$ cat src/rtl/x2c_ctrl_reader.sv
// x2c_ctrl_reader: pops header+payload descriptors from the x2c FIFO and turns them into register write bursts
module x2c_ctrl_reader #(
  parameter int WIDTH = 32,
  parameter int AW = 10,
  parameter logic [7:0] SYNC = 8'hA5
) (
  input  logic             rdclk,
  input  logic             aclr,
  input  logic             enable,
  input  logic             empty,
  input  logic [WIDTH-1:0] q,
  output logic             rdreq,
  output logic             reg_wr,
  output logic [AW-1:0]    reg_addr,
  output logic [WIDTH-1:0] reg_wdata,
  input  logic             reg_ready,
  output logic             cmd_done,
  output logic             err_hdr,
  output logic [15:0]      err_cnt,
  output logic             busy
);
  typedef enum logic [2:0] {IDLE, HDR_WAIT, PL_REQ, PL_WAIT, PL_WR, DONE} state_t;
  state_t state, state_n;
  logic       skip;
  logic [9:0] remaining;
  logic       hdr_bad, hdr_zero, last;
  assign hdr_bad  = q[31:24] != SYNC || (q[23:20] != 4'd1 && q[23:20] != 4'd2);
  assign hdr_zero = q[19:10] == 10'd0;
  assign last     = remaining == 10'd1;
  always_ff @(posedge rdclk or posedge aclr)
    if (aclr) state <= IDLE;
    else state <= state_n;
  always_comb begin
    state_n = state;
    case (state)
      IDLE:     state_n = enable && !empty ? HDR_WAIT : IDLE;
      HDR_WAIT: state_n = hdr_bad || hdr_zero ? IDLE : PL_REQ;
      PL_REQ:   state_n = empty ? PL_REQ : PL_WAIT;
      PL_WAIT:  state_n = !skip ? PL_WR : (last ? DONE : PL_REQ);
      PL_WR:    state_n = !reg_ready ? PL_WR : (last ? DONE : PL_REQ);
      DONE:     state_n = IDLE;
      default:  state_n = IDLE;
    endcase
  end
  // rdreq is gated by aclr so nothing is popped while reset is held
  always_comb begin
    rdreq    = !aclr && !empty && ((state == IDLE && enable) || state == PL_REQ);
    reg_wr   = state == PL_WR;
    busy     = state != IDLE;
    cmd_done = state == DONE || (state == HDR_WAIT && !hdr_bad && hdr_zero);
    err_hdr  = state == HDR_WAIT && hdr_bad;
  end
  always_ff @(posedge rdclk or posedge aclr)
    if (aclr) begin
      skip      <= 1'b0;
      remaining <= '0;
      reg_addr  <= '0;
      reg_wdata <= '0;
      err_cnt   <= '0;
    end else begin
      if (state == HDR_WAIT && hdr_bad && err_cnt != 16'hFFFF) err_cnt <= err_cnt + 16'd1;
      if (state == HDR_WAIT && !hdr_bad) begin
        remaining <= q[19:10];
        reg_addr  <= q[AW-1:0];
        skip      <= q[23:20] == 4'd2;
      end
      if (state == PL_WAIT) reg_wdata <= q;
      if (state == PL_WAIT && skip) remaining <= remaining - 10'd1;
      if (state == PL_WR && reg_ready) begin
        reg_addr  <= reg_addr + AW'(1);
        remaining <= remaining - 10'd1;
      end
    end
endmodule

$ cat config.mk
export PLATFORM = ihp-sg13g2
export DESIGN_NAME = x2c_ctrl_reader
export DESIGN_NICKNAME = d
export VERILOG_FILES = /design/src/rtl/x2c_ctrl_reader.sv
export SDC_FILE = /design/constraint.sdc
export NUM_CORES = 1
export LEC_CHECK = 0
export ABC_AREA = 1
export BUFFER_PORTS_ARGS = -buffer_cell sg13g2_buf_2
export CORE_MARGIN = 18
export CORE_UTILIZATION = 40
export CTS_BUF_LIST = sg13g2_buf_8
export DETAILED_ROUTE_END_ITERATION = 12
export HOLD_SLACK_MARGIN = 0.02
export PLACE_DENSITY_LB_ADDON = 0.3
export RECOVER_POWER = 100
export SYNTH_ARGS = -nofsm -noshare
export SYNTH_HDL_FRONTEND = slang
export SYNTH_SLANG_ARGS = --single-unit
$ cat constraint.sdc
create_clock -name rdclk -period 4.24 [get_ports rdclk]
set_clock_uncertainty 0.05 [all_clocks]
set_input_delay 0.848 -clock rdclk [delete_from_list [all_inputs] [get_ports rdclk]]
set_output_delay 0.848 -clock rdclk [all_outputs]
set_load 0.02 [all_outputs]
==> impl_metrics.csv, run 1 <==
group,metric,value,unit
outcome,status,"finished, violations left",
outcome,violations,"max-fanout violations",
timing,finalSetupTns,0,ns
timing,fanout_violations,1,
cts,clock_path_buffers,2,
logic_synthesis,synthMuxAreaShare,4.25,%
grt,grt-ovfl-total,0,
cts,cts.sinks,72,
floorplanning,rows,33,
setup_path,critPathCaptureType,"flop",
setup_path,slowest_delay,0.35,ns
drt,drt_first_pass_iters,4,
logic_synthesis,synth_comb_area_leader,"simple AND/OR/NAND/NOR gates",
logic_synthesis,syn_area,6400,sq um
cts,tritoncts,"built",
logic_synthesis,yosysUniqueCellTypes,26,
logic_synthesis,synth_xor_area_share,3.17,%
cts,numCtsBuffers,17,
cts,cts.clk_slew.worst_paths,0.03,ns
setup_path,crit_type,"reg -> reg",
grt,grt_max_degree,17,
floorplanning,die_h,163,um
min_path,hold_class,"reg -> reg",
floorplanning,die_x,163,um
placement,io_buffers,99,
logic_synthesis,synthSimpleGateAreaFrac,20.4,%
power_and_ir_drop,p_per_area,198,nW/um^2
logic_synthesis,ys_ff_latch,72,
setup_path,cp-endpoint,"err_cnt[0]$_DFFE_PP0P_",
final_layout,drive_gt1_share,9.89,%
grt,use_metal4,0,%
floorplanning,die_area,26400,sq um
placement,dp_hpwl,10300,um
cts,cts_resized,0,
logic_synthesis,synth_top_area_share,55.1,%
grt,antenna_found_initial,0,
cts,clk_latency,0.23,ns
logic_synthesis,synthCells,398,
job,max_cap_viol_count,0,
placement,post-place-ws,1.56,ns
setup_path,cp_max_fo,8,
setup_path,startpoint,"err_cnt[0]$_DFFE_PP0P_",
setup_path,crit_slowest_cell,"nand3_1",
grt,grt_pass1_vias,3171,
grt,grt_use_metal2,17.4,%
cts,cts_hold_buffers,0,
setup_path,r2r_setup_slack,1.54,ns
placement,place_congestion,0.527,
final_layout,mostFrequentLayoutCells,"buf_1 (89), nand2_1 (79), dfrbpq_1 (72)",
setup_path,critical_path_arrival,2.76,ns
final_layout,final_net_count,567,
timing,setup_ws,1.54,ns
grt,gr-usage-metal3,10.8,%
grt,grt_pass1_wl,20600,um
setup_path,r2r-start,"err_cnt[0]$_DFFE_PP0P_",
drt,avgViaCountPerCell,5.65,
timing,slew_headroom,86.0,%
setup_path,critPathRequiredTime,4.30,ns
floorplanning,core,15700,sq um
timing,rsz0062_at_grt,"no",
setup_path,cpMostUsedCell,"nand2_1",
timing,hold_viol_final,0,
grt,grt_usage,6.87,%
logic_synthesis,synth_compound_area_share,10.2,%
power_and_ir_drop,power.leakage,538,nW
drt,ant_nets,0,
final_layout,synthToLayoutAreaGrowth,19.8,%
floorplanning,num_io_pins,100,
timing,fmax,370,MHz
setup_path,start_kind,"flop",
drt,detail_route.iter0.violations,165,
timing,period_share,63.7,%
floorplanning,initial_core_util,40.6,%
cts,clockRootBuffer,"buf_8",
timing,finalSetupViolations,0,
power_and_ir_drop,ir_drop,4.48,mV
setup_path,timing.rr.end,"err_cnt[0]$_DFFE_PP0P_",
final_layout,antenna-diode-count,0,
timing,tightest_slew,0.352,ns
drt,vias,3029,
drt,wl,13000,um
setup_path,reg2regPathDepth,11,
logic_synthesis,ys_seq_area_share,55.1,%
cts,post-cts-setup-buffers,0,
logic_synthesis,avgSynthCellArea,16.1,sq um
logic_synthesis,yosysTopAreaCell,"dfrbpq_1",
drt,drc_errors,0,
drt,wl_per_cell,24.3,um
setup_path,path_cells,"nand2_1 > nor3_1 > nand4_1 > nor3_1 > nand3_1 > nor3_1 > nand3_1 > nand2_1 > buf_1 > nand2_1 > nand2_1",
logic_synthesis,yosysWarnings,1,
logic_synthesis,syn_nets,435,
floorplanning,tap_cells,0,
logic_synthesis,ys.flop_type,"dfrbpq_1",
final_layout,final_common_cell,"buf_1",
timing,min_period,2.70,ns
grt,grt_busiest_layer,"Metal2",
cts,htreeDepth,4,
timing,slew_viol_final,0,
logic_synthesis,synth_area_leaders,"dfrbpq_1 (55%), nand2_1 (8.7%), inv_1 (5.1%)",
==> per-layer routing <==
metal / up-vias / share of wire, % / wire length, um
Metal1: 1629 / - / -
Metal2: 1359 / 53 / 6960
Metal3: 41 / 45 / 5880
Metal4: 0 / 1.4 / 187
Metal5: - / 0 / 0
==> through the flow <==
step,std cells,hold WS (ns),power (W),utilization [%],area (sq um)
detailed placement,511,0.233,0.00105,46.8,7370
finish,536,0.238,0.00152,48.7,7670
global route,536,0.250,0.00158,48.7,7670
CTS,536,0.242,0.00154,49.6,7810
floorplan,398,0.240,0.00100,-,6400
global placement,511,0.229,0.00105,46.8,7370
==> critical path, delay by kind of cell (launching register included) <==
kind,cells,cell delay (ns)
DFF,1,0.23
and+or+nand+nor,10,2.10
buffers and inverters,1,0.20
==> state kept, by name, summed over array words and instances, names as in the netlist <==
| name | flops |
|---|---|
| err_cnt | 16 |
| reg_addr | 10 |
| reg_wdata | 32 |
| remaining | 10 |
| skip | 1 |
| state | 3 |
==> area by class of cell <==
type | count | area (sq um)
Inverter | 60 | 327
Fill cell | 959 | 8080
Clock inverter | 8 | 43.5
Clock buffer | 17 | 401
Sequential cell | 72 | 3530
Multi-Input combinational cell | 255 | 2400
Timing Repair Buffer | 124 | 963
==> synthesized netlist by cell type, drive strengths merged (6+ instances only) <==
| cell | n |
|---|---|
| a21oi | 13 |
| a221oi | 6 |
| a22oi | 9 |
| buf | 11 |
| dfrbpq | 72 |
| inv | 60 |
| mux2 | 15 |
| nand2 | 80 |
| nand3 | 19 |
| nor2 | 31 |
| nor3 | 12 |
| o21ai | 36 |
| xnor2 | 9 |
==> cells by family after synthesis <==
logic type	after synthesis
DFF	72
and+or+nand+nor	160
xor gates and xnor gates	14
buffers and inverters	71
AOI/OAI and AO/OA	66
muxes	15
==> where the power goes <==
group          internal (W)  switching (W)
registers          0.000914      0.0000158
clock network      0.000297       0.000190
logic             0.0000410      0.0000635
total               0.00125       0.000269
==> how the worst min path moves through the flow <==
stage	from	to	slack, ns	depth (start not counted)
after floorplan	skip$_DFFE_PP0P_	skip$_DFFE_PP0P_	0.24	2
after global placement	reg_wdata[4]$_DFFE_PP0P_	reg_wdata[4]$_DFFE_PP0P_	0.23	2
after detailed placement	reg_wdata[5]$_DFFE_PP0P_	reg_wdata[5]$_DFFE_PP0P_	0.23	2
after CTS	reg_wdata[5]$_DFFE_PP0P_	reg_wdata[5]$_DFFE_PP0P_	0.24	2
after global routing	reg_wdata[5]$_DFFE_PP0P_	reg_wdata[5]$_DFFE_PP0P_	0.25	2
final	reg_wdata[5]$_DFFE_PP0P_	reg_wdata[5]$_DFFE_PP0P_	0.24	2
Power figures use the tool's default switching activity.
==> inputs of run 2 (changes only) <==
- ABC_AREA: 1 -> 0
- clock period: 4.24 -> 2.35 ns (I/O delays scaled with it)
==> run 2 against run 1 <==
The flow still finishes with violations (max-fanout violations). Critical path type is now in -> out. Cell count fell by 12%. Routed wire length fell by 1.2%. Sequential power rose by 92%. Clock power rose by 78%. Count of clock-buffer cells in the layout did not move. Sequential share of layout area rose by 0.63 points. Worst hold slack got worse by 0.0061 ns. Critical endpoint is now cmd_done. Final area fell by 1.3%. First-iteration DRC count fell by 1.8%.
==> impl_metrics.csv, run 2 <==
group,metric,value,unit
setup_path,critPathRequiredTime,1.83,ns
grt,grt_pass1_vias,3038,
floorplanning,num_io_pins,100,
logic_synthesis,syn_area,6300,sq um
logic_synthesis,avgSynthCellArea,18.7,sq um
logic_synthesis,synthCells,336,
placement,io_buffers,99,
logic_synthesis,synth_area_leaders,"dfrbpq_1 (56%), mux2_1 (8.6%), o21ai_1 (3.3%)",
final_layout,drive_gt1_share,11.0,%
cts,cts.clk_slew.worst_paths,0.03,ns
final_layout,largest-register,"reg_wdata",
cts,cts.sinks,72,
floorplanning,die_h,161,um
cts,clk_latency,0.22,ns
placement,post-place-ws,0.382,ns
timing,period_share,84.4,%
grt,antenna_found_initial,0,
grt,grt-ovfl-total,0,
setup_path,slowest_delay,0.28,ns
cts,cts_hold_buffers,0,
drt,drt_first_pass_iters,4,
floorplanning,die_area,26100,sq um
setup_path,cp_max_fo,3,
logic_synthesis,syn_nets,373,
min_path,hold_class,"reg -> reg",
timing,slew_viol_final,0,
drt,wl_per_cell,27.3,um
logic_synthesis,synthMuxAreaShare,8.96,%
final_layout,final_net_count,503,
timing,rsz0062_at_grt,"no",
final_layout,fillers,897,
job,max_cap_viol_count,0,
floorplanning,die_x,161,um
cts,clock_path_buffers,2,
final_layout,antenna-diode-count,0,
final_layout,register_area,3530,sq um
final_layout,synthToLayoutAreaGrowth,20.1,%
drt,drc_errors,0,
logic_synthesis,ys_ff_latch,72,
timing,finalSetupViolations,0,
drt,ant_nets,0,
final_layout,finalNonFillerCells,472,
logic_synthesis,synth_comb_area_leader,"simple AND/OR/NAND/NOR gates",
power_and_ir_drop,p_per_area,386,nW/um^2
final_layout,multi_input_area,2520,sq um
timing,setup_ws,0.367,ns
logic_synthesis,ys_seq_area_share,56.0,%
logic_synthesis,synth_xor_area_share,3.92,%
timing,slew_headroom,80.7,%
cts,tritoncts,"built",
outcome,status,"finished, violations left",
setup_path,crit_type,"in -> out",
cts,htreeDepth,4,
cts,numCtsBuffers,17,
logic_synthesis,synthSimpleGateAreaFrac,19.6,%
logic_synthesis,yosysWarnings,1,
grt,grt_max_degree,17,
floorplanning,rows,32,
logic_synthesis,synth_most_common_cell,"dfrbpq_1",
timing,tightest_slew,0.484,ns
drt,vias,2818,
floorplanning,core,15100,sq um
timing,min_period,1.98,ns
floorplanning,initial_core_util,41.7,%
cts,cts_resized,0,
drt,wl,12900,um
setup_path,cp_num_buf_inv,2,
logic_synthesis,synth_top_area_share,56.0,%
floorplanning,tap_cells,0,
timing,finalSetupTns,0,ns
logic_synthesis,yosys-top-cells-count,"dfrbpq_1 (72), mux2_1 (30), nand2_1 (23), nor2_1 (23), o21ai_1 (23)",
placement,dp_hpwl,10300,um
setup_path,critical_path_arrival,1.46,ns
timing,hold_viol_final,0,
setup_path,path_cells,"buf_2 > or4_1 > nor4_1 > a21oi_1 > nor3_1 > buf_1",
timing,fin_hold_ws,0.232,ns
drt,detail_route.iter0.violations,162,
grt,grt_pass1_wl,20200,um
power_and_ir_drop,power.leakage,506,nW
final_layout,final_common_cell,"buf_1",
power_and_ir_drop,ir_drop,7.77,mV
final_layout,largest_reg_flops,32,
timing,fmax,504,MHz
setup_path,crit_slowest_cell,"nor4_1",
setup_path,cp_top_family,"simple AND/OR/NAND/NOR gates",
setup_path,critPathCaptureType,"output port",
placement,place_congestion,0.538,
final_layout,mostFrequentLayoutCells,"buf_1 (89), dfrbpq_1 (72), buf_2 (34)",
placement,place_inst,447,
grt,grt_usage,6.81,%
logic_synthesis,ys.flop_type,"dfrbpq_1",
cts,clockRootBuffer,"buf_8",
logic_synthesis,yosysUniqueCellTypes,30,
final_layout,biggestRegsByFlops,"reg_wdata: 32 flops, err_cnt: 16 flops",
cts,post-cts-setup-buffers,0,
logic_synthesis,yosysTopAreaCell,"dfrbpq_1",
outcome,violations,"max-fanout violations",
logic_synthesis,synth_compound_area_share,7.61,%
drt,avgViaCountPerCell,5.97,
timing,fanout_violations,1,
power_and_ir_drop,p_total,0.00292,W
setup_path,start_kind,"primary input",
run 2: cell types whose count changed after synthesis, sizes merged, moves of 11 or more:
cell | before | now
inv | 60 | 22
mux2 | 15 | 31
nand2 | 80 | 23
nor4 | 4 | 15
o21ai | 36 | 23
run 2: cells by family after synthesis:
family,count (synthesis)
buffers and inverters,34
xor gates and xnor gates,17
AOI/OAI and AO/OA,47
DFF,72
and+or+nand+nor,135
muxes,31
run 2: layout make-up:
type	instances	area share (%)
clock buffer	17	5.30
clock inverter	8	0.576
inverter	22	1.58
multi-input combinational	230	33.3
sequential	72	46.6
timing repair buffer	123	12.6
run 2: final timing paths:
path | startpoint | to | slack, ns | cells after the start
min reg2reg | reg_wdata[13]$_DFFE_PP0P_ | reg_wdata[13]$_DFFE_PP0P_ | 0.23 | 2
max in group asynchronous | aclr | err_cnt[15]$_DFFE_PP0P_ | 1.16 | 4
min in group asynchronous | aclr | remaining[2]$_DFFE_PP0P_ | 0.55 | 2
max | q[14] | cmd_done | 0.37 | 6
min | reg_wdata[13]$_DFFE_PP0P_ | reg_wdata[13]$_DFFE_PP0P_ | 0.23 | 2
max reg2reg | state[0]$_DFF_PP0_ | remaining[7]$_DFFE_PP0P_ | 0.69 | 6
run 2: per-stage QoR:
| step | utilization (%) | cell area, sq um |
|---|---|---|
| floorplan | - | 6300 |
| global placement | 48.0 | 7240 |
| detailed placement | 48.0 | 7240 |
| CTS | 50.9 | 7690 |
| global route | 50.1 | 7560 |
| finish | 50.1 | 7560 |
run 2: per-layer routing:
layer	GRT usage, %	part of all wire, %	vias to the layer above	routed length [um]
Metal4	0.297	2.2	0	284
Metal1	-	-	1509	-
Metal3	11.3	47	44	6070
Metal5	0	0	-	0
Metal2	16.2	51	1265	6520
run 2: where the power goes:
part	internal [W]	switching [W]	total (W)
registers	0.00173	0.0000550	0.00179
clock network	0.000536	0.000332	0.000867
logic	0.000102	0.000159	0.000261
total	0.00237	0.000546	0.00292
run 2: worst register-to-register path, delay by kind of cell (launching register included):
family                 cells  stage delay [ns]
AOI/OAI and AO/OA          2             0.20
buffers and inverters      1             0.19
DFF                        1             0.21
and+or+nand+nor            3             0.89
==> inputs of run 3 (changes only) <==
- clock period: 2.35 -> 1.6 ns (I/O delays scaled with it)
==> run 3 against run 2 <==
The run still ends with max-fanout violations unresolved. Non-clock buffer count is 16 higher. Cell count is 3.4% higher. Count of clock-buffer cells in the layout stayed put. Highest routed layer unchanged. Die area stayed put. Clock power is 46% higher. Via count is 4.1% higher. Core utilization is 0.96 points higher. Global-route usage is 0.091 points higher. Worst hold slack worse by 0.014 ns. Power is 47% higher. Routed wire length is 0.55% higher. Sequential cell count stayed put.
==> impl_metrics.csv, run 3 (synthesized netlist as in run 2, its figures left out) <==
group,metric,value,unit
final_layout,biggestRegsByFlops,"reg_wdata: 32 flops, err_cnt: 16 flops",
setup_path,start_kind,"primary input",
timing,slew_viol_final,0,
timing,min_period,1.53,ns
final_layout,largest_reg_flops,32,
floorplanning,die_x,161,um
drt,wl_metal2,6470,um
min_path,hp-start,"q[8]",
grt,grt-ovfl-total,0,
floorplanning,rows,32,
drt,avgViaCountPerCell,6.01,
placement,io_buffers,99,
power_and_ir_drop,ir_drop,9.63,mV
floorplanning,die_h,161,um
setup_path,crit_type,"in -> out",
power_and_ir_drop,p_per_area,557,nW/um^2
timing,fin_hold_ws,0.218,ns
drt,ant_nets,0,
cts,clockRootBuffer,"buf_8",
drt,dr_wl_metal3,6240,um
outcome,violations,"max-fanout violations",
drt,metal4WireLength,232,um
floorplanning,initial_core_util,41.7,%
final_layout,utilization,51.1,%
timing,finalSetupViolations,0,
drt,drc_errors,0,
floorplanning,tap_cells,0,
grt,grt_pass1_wl,20200,um
final_layout,synthToLayoutAreaGrowth,22.4,%
timing,tightest_slew,0.291,ns
cts,cts.sinks,72,
timing,hold_viol_final,0,
min_path,min_to,"reg_addr[8]$_DFFE_PP0P_",
power_and_ir_drop,power.leakage,495,nW
grt,grt_usage,6.90,%
final_layout,largest-register,"reg_wdata",
setup_path,timing.rr.end,"err_cnt[11]$_DFFE_PP0P_",
final_layout,drive_gt1_share,12.1,%
timing,setup_ws,0.0717,ns
min_path,hold_class,"in -> reg",
final_layout,mostFrequentLayoutCells,"buf_1 (102), dfrbpq_1 (72), buf_2 (37)",
final_layout,final_common_cell,"buf_1",
grt,antenna_found_initial,0,
cts,clk_latency,0.22,ns
drt,wl,12900,um
setup_path,reg2regPathDepth,6,
setup_path,cp_max_fo,2,
setup_path,critPathRequiredTime,1.23,ns
drt,drt_first_pass_iters,4,
min_path,hold_depth,3,
cts,cts.clk_slew.worst_paths,0.03,ns
outcome,status,"finished, violations left",
grt,grt_max_degree,17,
placement,post_dp_cell_area,7380,sq um
setup_path,critical_path_arrival,1.16,ns
setup_path,r2r-start,"state[0]$_DFF_PP0_",
final_layout,final_net_count,519,
drt,detail_route.iter0.violations,136,
timing,fmax,654,MHz
placement,place_congestion,0.563,
timing,rsz0062_at_grt,"no",
cts,numCtsBuffers,17,
final_layout,antenna-diode-count,0,
cts,clock_path_buffers,2,
floorplanning,num_io_pins,100,
timing,fanout_violations,1,
floorplanning,die_area,26100,sq um
drt,vias,2934,
floorplanning,core,15100,sq um
timing,period_share,95.5,%
grt,grt_pass1_vias,3106,
setup_path,r2r_setup_slack,0.20,ns
placement,dp_hpwl,10300,um
job,max_cap_viol_count,0,
drt,wl_per_cell,26.5,um
cts,tritoncts,"built",
timing,slew_headroom,88.4,%
cts,htreeDepth,4,
placement,post-place-ws,-0.0582,ns
final_layout,finalInstanceArea,7710,sq um
setup_path,critPathCaptureType,"output port",
-- run 3: cell types whose count changed in the layout (fill, tap and decap cells not counted), sizes merged --
cell  change
buf      +16
-- run 3: worst max path at each step --
stage                     start        to  depth (start not counted)
final                     q[14]  cmd_done                          7
after CTS                 q[14]  cmd_done                          7
after floorplan           q[25]   err_hdr                          6
after global placement    q[14]  cmd_done                          7
after global routing      q[14]  cmd_done                          7
after detailed placement  q[14]  cmd_done                          7
-- run 3: worst max-delay path: stages --
cell and delay (ns):
buf_2 0.06, or4_1 0.22, nor4_2 0.13, buf_1 0.11, a21oi_1 0.08, nor3_2 0.10
buf_2 0.13
-- run 3: area by class of cell --
cell class	instances	area, sq um
flip-flops and latches	72	3530
clock inverters	8	43.5
repair buffers	139	1080
fillers	906	7390
multi-input cells	230	2540
clock buffers	17	401
inverters	22	120
-- run 3: layer usage --
metal | share of wire (%) | up-vias | track usage (%)
Metal1 | - | 1542 | -
Metal2 | 50 | 1336 | 16.3
Metal3 | 48 | 56 | 11.8
Metal4 | 1.8 | 0 | 0.0524
Metal5 | 0 | - | 0
-- run 3: repair_timing --
action	4_1_cts	5_1_grt
hold buffers	0	0
endpoints found under the setup margin	1	0
resized for setup	2	0
setup buffers	0	0
-- run 3: stage by stage --
step	total power, W	instances	setup TNS, ns
3_3_place_gp	0.00307	463	-0.0715
3_5_place_dp	0.00308	463	-0.0582
6_report	0.00429	488	0
4_1_cts	0.00437	488	0
5_1_grt	0.00447	488	0
2_1_floorplan	0.00287	336	0
-- run 3: power breakdown --
part / total [W] / switching [W] / internal (W)
clock: 0.00127 / 0.000488 / 0.000787
sequential: 0.00263 / 0.0000817 / 0.00255
combinational: 0.000389 / 0.000235 / 0.000153
total: 0.00429 / 0.000805 / 0.00349
